==> src/rtl/link_train.sv <==
// DisplayPort link-training sequencer: drives the PHY pattern select through
// clock recovery and channel equalisation while programming DPCD over AUX.
module link_train #(
  parameter int unsigned WAITCYC = 20000,
  parameter int unsigned MAXTRY  = 5
) (
  input  logic        dpclk,
  input  logic        reset,
  input  logic        start,
  input  logic        twolane,
  output logic [2:0]  phymode,
  output logic        auxreq,
  output logic        auxwr,
  output logic [19:0] auxaddr,
  output logic [7:0]  auxwdata,
  input  logic        auxack,
  input  logic [7:0]  auxrdata,
  input  logic        auxerr,
  output logic        busy,
  output logic        done,
  output logic        fail
);

  typedef enum logic [3:0] {
    IDLE, WRBW, WRLC, CRSET, CRWAIT, CRREAD,
    EQSET, EQWAIT, EQREAD, ALREAD, FINISH, FAIL
  } state_t;

  localparam logic [2:0]  PM_IDLE   = 3'd0;
  localparam logic [2:0]  PM_VIDEO  = 3'd1;
  localparam logic [2:0]  PM_TPS1   = 3'd2;
  localparam logic [2:0]  PM_TPS2   = 3'd3;
  localparam logic [15:0] WAIT_LAST = 16'(WAITCYC - 1);
  localparam logic [3:0]  TRY_LAST  = 4'(MAXTRY - 1);

  state_t      state;
  logic        lanes2;
  logic [3:0]  tries;
  logic [15:0] waitcnt;

  logic        ack;
  logic        launch;
  logic        req_wr;
  logic [19:0] req_addr;
  logic [7:0]  req_wdata;
  logic        cr_pass;
  logic        eq_pass;
  logic        rdata_unused;

  // An acknowledge only counts against a request that is actually open.
  assign ack     = auxreq && auxack;
  assign cr_pass = auxrdata[0] && (!lanes2 || auxrdata[4]);
  assign eq_pass = (auxrdata[2:0] == 3'b111) && (!lanes2 || (auxrdata[6:4] == 3'b111));
  assign rdata_unused = auxrdata[7] ^ auxrdata[3];

  // Transaction each state launches, and when it launches it.
  // NOTE: every output gets a default first so this decode never infers a latch.
  always_comb begin
    launch    = 1'b0;
    req_wr    = 1'b1;
    req_addr  = 20'h00102;
    req_wdata = 8'h00;
    case (state)
      IDLE:   begin launch = start;   req_addr = 20'h00100; req_wdata = 8'h06; end
      WRLC:   begin launch = !auxreq; req_addr = 20'h00101;
                    req_wdata = {1'b1, 5'b0, lanes2 ? 2'd2 : 2'd1}; end
      CRSET:  begin launch = !auxreq; req_wdata = 8'h21; end
      EQSET:  begin launch = !auxreq; req_wdata = 8'h22; end
      CRWAIT, EQWAIT:
              begin launch = (waitcnt == WAIT_LAST); req_wr = 1'b0; req_addr = 20'h00202; end
      ALREAD: begin launch = !auxreq; req_wr = 1'b0; req_addr = 20'h00204; end
      FINISH, FAIL:
              launch = !auxreq;
      default: launch = 1'b0;
    endcase
  end

  // NOTE: all state updates are non-blocking so every branch sees pre-edge values.
  always_ff @(posedge dpclk) begin
    if (reset) begin
      state    <= IDLE;
      phymode  <= PM_IDLE;
      auxreq   <= 1'b0;
      auxwr    <= 1'b0;
      auxaddr  <= '0;
      auxwdata <= '0;
      busy     <= 1'b0;
      done     <= 1'b0;
      fail     <= 1'b0;
      lanes2   <= 1'b0;
      tries    <= '0;
      waitcnt  <= '0;
    end else begin
      if (launch) begin
        auxreq   <= 1'b1;
        auxwr    <= req_wr;
        auxaddr  <= req_addr;
        auxwdata <= req_wdata;
      end else if (ack) begin
        auxreq   <= 1'b0;
      end

      case (state)
        IDLE: if (start) begin
          busy   <= 1'b1;
          done   <= 1'b0;
          fail   <= 1'b0;
          lanes2 <= twolane;
          tries  <= '0;
          state  <= WRBW;
        end
        WRBW: if (ack) state <= WRLC;
        WRLC: if (ack) state <= CRSET;
        CRSET: begin
          if (launch) phymode <= PM_TPS1;
          if (ack) begin waitcnt <= '0; state <= CRWAIT; end
        end
        CRWAIT: begin
          waitcnt <= waitcnt + 16'd1;
          if (launch) state <= CRREAD;
        end
        CRREAD: if (ack) begin
          if (cr_pass) begin
            tries <= '0;
            state <= EQSET;
          end else if (tries == TRY_LAST) begin
            phymode <= PM_IDLE;
            state   <= FAIL;
          end else begin
            tries   <= tries + 4'd1;
            waitcnt <= '0;
            state   <= CRWAIT;
          end
        end
        EQSET: begin
          if (launch) phymode <= PM_TPS2;
          if (ack) begin waitcnt <= '0; state <= EQWAIT; end
        end
        EQWAIT: begin
          waitcnt <= waitcnt + 16'd1;
          if (launch) state <= EQREAD;
        end
        EQREAD: if (ack) begin
          if (eq_pass) begin
            state <= ALREAD;
          end else if (tries == TRY_LAST) begin
            phymode <= PM_IDLE;
            state   <= FAIL;
          end else begin
            tries   <= tries + 4'd1;
            waitcnt <= '0;
            state   <= EQWAIT;
          end
        end
        ALREAD: if (ack) begin
          if (auxrdata[0]) begin
            state <= FINISH;
          end else begin
            phymode <= PM_IDLE;
            state   <= FAIL;
          end
        end
        FINISH: if (ack && !auxerr) begin
          phymode <= PM_VIDEO;
          done    <= 1'b1;
          busy    <= 1'b0;
          state   <= IDLE;
        end
        FAIL: if (ack) begin
          fail  <= 1'b1;
          busy  <= 1'b0;
          state <= IDLE;
        end
        default: state <= IDLE;
      endcase

      // The cleanup write is best effort; any other AUX error aborts training.
      if (ack && auxerr && (state != FAIL)) begin
        phymode <= PM_IDLE;
        state   <= FAIL;
      end
    end
  end

endmodule

==> config.mk <==
export PLATFORM = asap7
export DESIGN_NAME = link_train
export DESIGN_NICKNAME = d
export VERILOG_FILES = /design/src/rtl/link_train.sv
export SDC_FILE = /design/constraint.sdc
export NUM_CORES = 1
export LEC_CHECK = 0
export BUFFER_PORTS_ARGS = -buffer_cell BUFx2_ASAP7_75t_R
export CORE_MARGIN = 1.2
export CORE_UTILIZATION = 40
export CORNER = WC
export CTS_BUF_LIST = BUFx4_ASAP7_75t_R
export DETAILED_ROUTE_END_ITERATION = 16
export PLACE_DENSITY_LB_ADDON = 0.25
export SYNTH_ARGS = -nofsm -noshare
export SYNTH_HDL_FRONTEND = slang
export SYNTH_SLANG_ARGS = --single-unit
==> constraint.sdc <==
# times in ps, capacitances in fF
create_clock -name dpclk -period 1460 [get_ports dpclk]
set_input_delay 0 -clock dpclk [delete_from_list [all_inputs] [get_ports dpclk]]
set_output_delay 0 -clock dpclk [all_outputs]
set_load 0.5 [all_outputs]
Yosys cells after proc, flatten, opt, wreduce, memory -nomap -nowiden
Index checks and enable logic that the tools add are counted.
{"block": "op_classes", "mux": 59, "n_eq_ne": 46, "n_addsub": 2, "n_reduce_logical": 33}
{"cell": "16-bit 2-to-1 mux", "n": 6}
{"cell": "4-bit 2-to-1 mux", "n": 23}
{"cell": "16-bit case mux with 4 select lines", "n": 1}
{"cell": "4-bit case mux with 12 select lines", "n": 1}
{"cell": "10-bit case mux with 4 select lines", "n": 1}
{"cell": "3-bit != test (second input constant)", "n": 12}
{"cell": "2-bit != test (second input constant)", "n": 17}
{"cell": "8-bit case mux with 4 select lines", "n": 1}
{"cell": "3-bit 2-to-1 mux", "n": 10}
{"cell": "12-bit AND reduction", "n": 2}
{"cell": "4-bit by 3-bit equality test with 1-bit output (second input constant)", "n": 5}
{"cell": "3-bit case mux with 6 select lines", "n": 1}
{"cell": "16-bit by 1-bit adder with 16-bit output (second input constant)", "n": 1}
{"cell": "16-bit by 15-bit equality test with 1-bit output (second input constant)", "n": 1}
{"cell": "4-bit equality test (second input constant)", "n": 4}
{"cell": "4-bit case mux with 3 select lines", "n": 1}
{"cell": "10-bit AND reduction", "n": 1}
{"cell": "1-bit 2-to-1 mux", "n": 9}
{"cell": "4-bit by 2-bit equality test with 1-bit output (second input constant)", "n": 2}
{"cell": "3-bit equality test (second input constant)", "n": 2}
{"cell": "1-bit logical AND", "n": 6}
{"cell": "1-bit case mux with 3 select lines", "n": 2}
{"cell": "3-bit AND reduction", "n": 2}
{"cell": "6-bit AND reduction", "n": 1}
{"cell": "19 further kinds", "n": 28}
{"block": "word_totals", "elab_cells": 153, "input_bits": 14, "ff_bits": 61, "output_inout_bits": 36}

Depth between registers and ports, before layout
{"block": "depth", "depth_word": 7, "depth_mapped": 10, "mapped_depth_nobuf": 6}

Worst setup path before layout
No wires, ideal clock.
{"block": "synth_path", "path_kind": "register -> register", "from": "register waitcnt[0]", "to": "register waitcnt[15]", "synth_period_minus_slack_ps": 475.3, "setup_time_ps": 29.1, "slack_ps": 984.7, "path_stages_with_launch": 7, "n_path_buf": 1, "t_arrival_ps": 446.2, "required_ps": 1430.9, "cell_sequence": "DFFHQNx1 -> OR5x2 -> OR5x1 -> BUFx6f -> OR5x1 -> OAI21x1 -> AND3x2"}
{"block": "synth_between", "elab_chain_len": 2}
{"item": "from (decl)", "line": "39", "source": "logic [15:0] waitcnt;"}
{"item": "from (signal assigned)", "line": "119", "source": "waitcnt <= waitcnt + 16'd1;"}
{"item": "from (signal assigned)", "line": "140", "source": "waitcnt <= waitcnt + 16'd1;"}
{"item": "16-bit by 1-bit adder with 16-bit output", "line": "119, 140"}
{"item": "16-bit case mux with 4 select lines", "line": "103", "source": "case (state)"}
No other way between the ends.
A chain may end at the register's enable or synchronous reset.

Worst setup path in the final report
{"block": "layout_path", "from": "register state[3]", "to": "register waitcnt[5]"}
{"block": "layout_between", "elab_chain_len": 4, "word_cells_on_any_way": 16, "cone_classes": "eq/ne: 11; mux: 1; reduce/logical: 4"}
{"item": "from (decl)", "line": "36", "source": "state_t state;"}
{"item": "from (signal assigned)", "line": "81", "source": "state <= IDLE;"}
{"item": "from (signal assigned)", "line": "110", "source": "state <= WRBW;"}
{"item": "from (signal assigned)", "line": "112", "source": "WRBW: if (ack) state <= WRLC;"}
{"item": "4-bit by 3-bit equality test with 1-bit output / 4-bit by 2-bit equality test with 1-bit output (equally long branches)", "line": "103"}
{"item": "2-bit OR reduction (no line)"}
{"item": "2-bit by 1-bit != test with 1-bit output (no line) / 4-bit nonzero test (equally long branches)"}
{"item": "6-bit AND reduction (no line)"}
Several ways; a longest one is shown, not always the timed one.

==> run_summary.xml <==
<?xml version="1.0" encoding="UTF-8"?>
<metrics>
  <group name="die">
    <metric name="top_level_port_count" unit="">50</metric>
    <metric name="fp.coreArea" unit="um^2">103</metric>
    <metric name="initial_core_util" unit="%">41.6</metric>
    <metric name="dieHeight" unit="um">12.8</metric>
    <metric name="die_x" unit="um">12.8</metric>
    <metric name="placement_row_count" unit="">37</metric>
    <metric name="floorplan.die_area" unit="um^2">163</metric>
  </group>
  <group name="sta">
    <metric name="maxSlewViolCount" unit="">0</metric>
    <metric name="fin_crit_sh" unit="%">50.1</metric>
    <metric name="finalWorstPathRequiredPeriod" unit="ps">732</metric>
    <metric name="achievable-frequency" unit="MHz">1370</metric>
    <metric name="final_hold_viol_count" unit="">0</metric>
    <metric name="grt_setup_unrepaired" unit="">false</metric>
    <metric name="worst_slew_pin_slew" unit="ps">210</metric>
    <metric name="clock_skew" unit="ps">4.56</metric>
    <metric name="setup_tns" unit="ps">0</metric>
    <metric name="max_slew_margin" unit="%">34.3</metric>
    <metric name="final.hold.worst_slack" unit="ps">3.57</metric>
    <metric name="finalSetupViolCount" unit="">0</metric>
  </group>
  <group name="placed_design">
    <metric name="instance_area_after_placement" unit="um^2">43.9</metric>
    <metric name="post-dp-hpwl" unit="um">611</metric>
    <metric name="globalplace.congestion" unit="">0.560</metric>
    <metric name="place.port_buffers" unit="">28</metric>
  </group>
  <group name="synth">
    <metric name="synthesis.area" unit="um^2">42.9</metric>
    <metric name="post-synth-top-count-cell" unit="">INVx1</metric>
    <metric name="synth_top_cells_by_count" unit="">INVx1, BUFx2, DFFHQNx1, OR3x1, AND3x1</metric>
    <metric name="library_cell_with_the_largest_summed_area_after_synthesis" unit="">DFFHQNx1</metric>
    <metric name="yosys_warnings" unit="">1</metric>
    <metric name="ys_seq_area_share" unit="%">27.2</metric>
    <metric name="synth_area_leaders" unit="">DFFHQNx1, BUFx2, OR3x1</metric>
    <metric name="synth-async-reset-ratio" unit="%">0</metric>
    <metric name="post_synth_num_cell_types" unit="">40</metric>
    <metric name="synthCells" unit="">374</metric>
    <metric name="fraction_of_synthesized_cell_area_taken_by_the_top_area_cell_type" unit="%">27.2</metric>
    <metric name="ys_seq_elements" unit="">40</metric>
    <metric name="synth_area_per_cell" unit="um^2">0.115</metric>
    <metric name="postSynth.topFlopCell" unit="">DFFHQNx1</metric>
  </group>
  <group name="clocking">
    <metric name="tritoncts.num_buffers" unit="">5</metric>
    <metric name="cts_root_buf" unit="">BUFx4</metric>
    <metric name="cts.htree.levels" unit="">2</metric>
    <metric name="clkLatencyLatePin" unit="ps">83</metric>
    <metric name="tritoncts_sink_count" unit="">40</metric>
    <metric name="clk_pin_slew_worst_paths" unit="ps">37</metric>
    <metric name="postCtsSetupBuffers" unit="">0</metric>
    <metric name="cts.path.max_buffers" unit="">2</metric>
    <metric name="tritoncts" unit="">done</metric>
    <metric name="holdBufCountCts" unit="">10</metric>
    <metric name="post_cts.resized_instances" unit="">0</metric>
  </group>
  <group name="global_routing">
    <metric name="via_count_of_the_first_global_routing_pass" unit="">2965</metric>
    <metric name="grt.total_usage" unit="%">6.30</metric>
    <metric name="wire_length_of_the_first_global_routing_pass" unit="um">1370</metric>
    <metric name="maximum_number_of_pins_on_one_net_before_global_route_repair" unit="">22</metric>
    <metric name="grt_overflow" unit="">0</metric>
  </group>
  <group name="finish">
    <metric name="final_layout_size_suffix_gt1_share" unit="%">34.4</metric>
    <metric name="area_growth_syn_to_layout" unit="%">5.84</metric>
    <metric name="finalInstanceArea" unit="um^2">45.4</metric>
    <metric name="nFillCells" unit="">557</metric>
    <metric name="num-nets-final" unit="">403</metric>
    <metric name="antenna_cells_inserted" unit="">0</metric>
  </group>
  <group name="worst_hold_path">
    <metric name="hp-class" unit="">in -&gt; reg</metric>
    <metric name="hold_path_depth" unit="">4</metric>
    <metric name="hp-start" unit="">start</metric>
    <metric name="min_to" unit="">busy</metric>
  </group>
  <group name="routing">
    <metric name="detail_route.vias_per_cell" unit="">7.03</metric>
    <metric name="drt_iter0_drc" unit="">109</metric>
    <metric name="firstDrtPassIters" unit="">3</metric>
    <metric name="antenna_violating_nets_post_route" unit="">0</metric>
    <metric name="post_drt_wl_per_cell" unit="um">1.86</metric>
    <metric name="totalWireLength" unit="um">864</metric>
    <metric name="routed_via_count" unit="">3262</metric>
    <metric name="post-route-drc-count" unit="">0</metric>
  </group>
  <group name="setup_path">
    <metric name="cp_slowest_cell" unit="">DFFHQNx1</metric>
    <metric name="cp_data_arrival_time" unit="ps">812</metric>
    <metric name="worst-path-buf-inv" unit="">1</metric>
    <metric name="required" unit="ps">1539</metric>
    <metric name="worstSetupEndpointType" unit="">register</metric>
    <metric name="slack_of_the_worst_reg_to_reg_path" unit="ps">728</metric>
    <metric name="crit_path_cell_trace" unit="">INVx1 &gt; AND4x1 &gt; AO21x1 &gt; AO32x1 &gt; AOI21x1 &gt; OA211x2</metric>
    <metric name="cpLargestDelayFamily" unit="">compound AO/OA/AOI/OAI gates</metric>
    <metric name="largest_fanout_on_the_critical_path" unit="">19</metric>
    <metric name="cp.depth" unit="">6</metric>
    <metric name="startpoint_type_of_the_worst_setup_path" unit="">register</metric>
    <metric name="worst_r2r_startpoint" unit="">state[3]</metric>
    <metric name="timing.setup.critical_path_class" unit="">reg -&gt; reg</metric>
    <metric name="rr_worst_depth" unit="">6</metric>
    <metric name="crit_path_max_incr_delay" unit="ps">159</metric>
    <metric name="rr_endpoint" unit="">waitcnt[5]</metric>
  </group>
  <group name="pwr">
    <metric name="worst_ir_drop_vdd" unit="mV">1.02</metric>
    <metric name="power.density_cell_area" unit="nW/um^2">2420</metric>
    <metric name="reported_leakage_power" unit="nW">542</metric>
  </group>
  <group name="run">
    <metric name="timing.max_cap.violations" unit="">0</metric>
  </group>
  <group name="run_status">
    <metric name="run_status" unit="">complete, no violations</metric>
  </group>
</metrics>
==> per-stage QoR <==
stage	instances	setup slack [ps]	power [mW]	utilization, %
2_1_floorplan	392	985	0.0930	-
3_3_place_gp	446	735	0.0951	42.6
3_5_place_dp	446	738	0.0953	42.6
4_1_cts	464	730	0.110	44.1
5_1_grt	464	702	0.114	44.1
6_report	464	728	0.110	44.1
==> cell usage in the layout, fill, tap and decap left out, types with 2 or more instances in the layout <==
| cell | count |
|---|---|
| INVx1 | 49 |
| BUFx2 | 41 |
| DFFHQNx1 | 40 |
| OR3x1 | 25 |
| AND3x1 | 24 |
| TIELOx1 | 19 |
| OA21x2 | 18 |
| AO21x1 | 17 |
| NAND2x1 | 17 |
| OA211x2 | 17 |
| AND2x2 | 16 |
| AND4x1 | 14 |
| NOR2x1 | 11 |
| AOI21x1 | 9 |
| OAI21x1 | 9 |
| OR4x1 | 6 |
| AO31x2 | 6 |
| BUFx4 | 6 |
| OR2x2 | 5 |
| INVx2 | 4 |
| AOI211x1 | 4 |
| AO32x1 | 3 |
| OR5x2 | 3 |
| OR4x2 | 3 |
| AND3x2 | 3 |
| AOI22x1 | 2 |
| OR5x1 | 2 |
| XOR2x2 | 2 |
| AND5x1 | 2 |
| OA31x2 | 2 |
| NAND3x1 | 2 |
==> where the power goes <==
group / switching, mW / internal, mW
clock network: 0.00876 / 0.00617
registers: 0.00487 / 0.0316
logic: 0.0318 / 0.0262
total: 0.0454 / 0.0640
==> area by class of cell <==
| cell class | instances | area [um^2] | share of cell area [%] |
|---|---|---|---|
| clock buffers | 6 | 0.612 | 1.35 |
| multi-input cells | 230 | 24.7 | 54.4 |
| flip-flops and latches | 40 | 11.7 | 25.7 |
| tie cells | 19 | 0.831 | 1.83 |
| well taps | 74 | 2.16 | 4.75 |
| inverters | 52 | 2.32 | 5.10 |
| clock inverters | 2 | 0.131 | 0.289 |
| repair buffers | 41 | 2.99 | 6.58 |
==> flip-flops by register name, indices dropped and copies added, names as in the netlist <==
signal	cells
waitcnt	16
auxwdata	5
auxaddr	4
state	4
tries	4
phymode	2
auxreq	1
busy	1
done	1
fail	1
lanes2	1
==> worst max-delay path by stage <==
| stage | slack, ps | to | start |
|---|---|---|---|
| 4_1_cts | 730 | waitcnt[5] | state[3] |
| 5_1_grt | 702 | waitcnt[5] | state[3] |
| 3_3_place_gp | 735 | waitcnt[5] | state[3] |
| 3_5_place_dp | 738 | waitcnt[5] | state[3] |
| 6_report | 728 | waitcnt[5] | state[3] |
| 2_1_floorplan | 985 | waitcnt[15] | waitcnt[0] |
==> cells by family after synthesis <==
family                    synth area share, %
DFF                                      27.2
AOI/OAI and AO/OA                        26.2
and+or+nand+nor                          30.2
buffers and inverters                    15.1
other                                   0.102
xor gates and xnor gates                 1.12
==> tightest hold or removal path, delay by kind of cell <==
kind | cells | cell delay, ps
AOI/OAI and AO/OA | 1 | 19
buffers and inverters | 2 | 59
and+or+nand+nor | 1 | 33
==> layer usage <==
metal	routed length [um]	share of wire [%]	track usage, %	up-vias
M3	415	48	12.6	171
M1	-	-	-	1289
M4	66	7.6	1.62	27
M7	0	0	0	-
M6	0	0	0	0
M5	29	3.4	2.07	0
M2	353	41	14.3	1775
No activity file was read; power rests on OpenSTA's default activity.
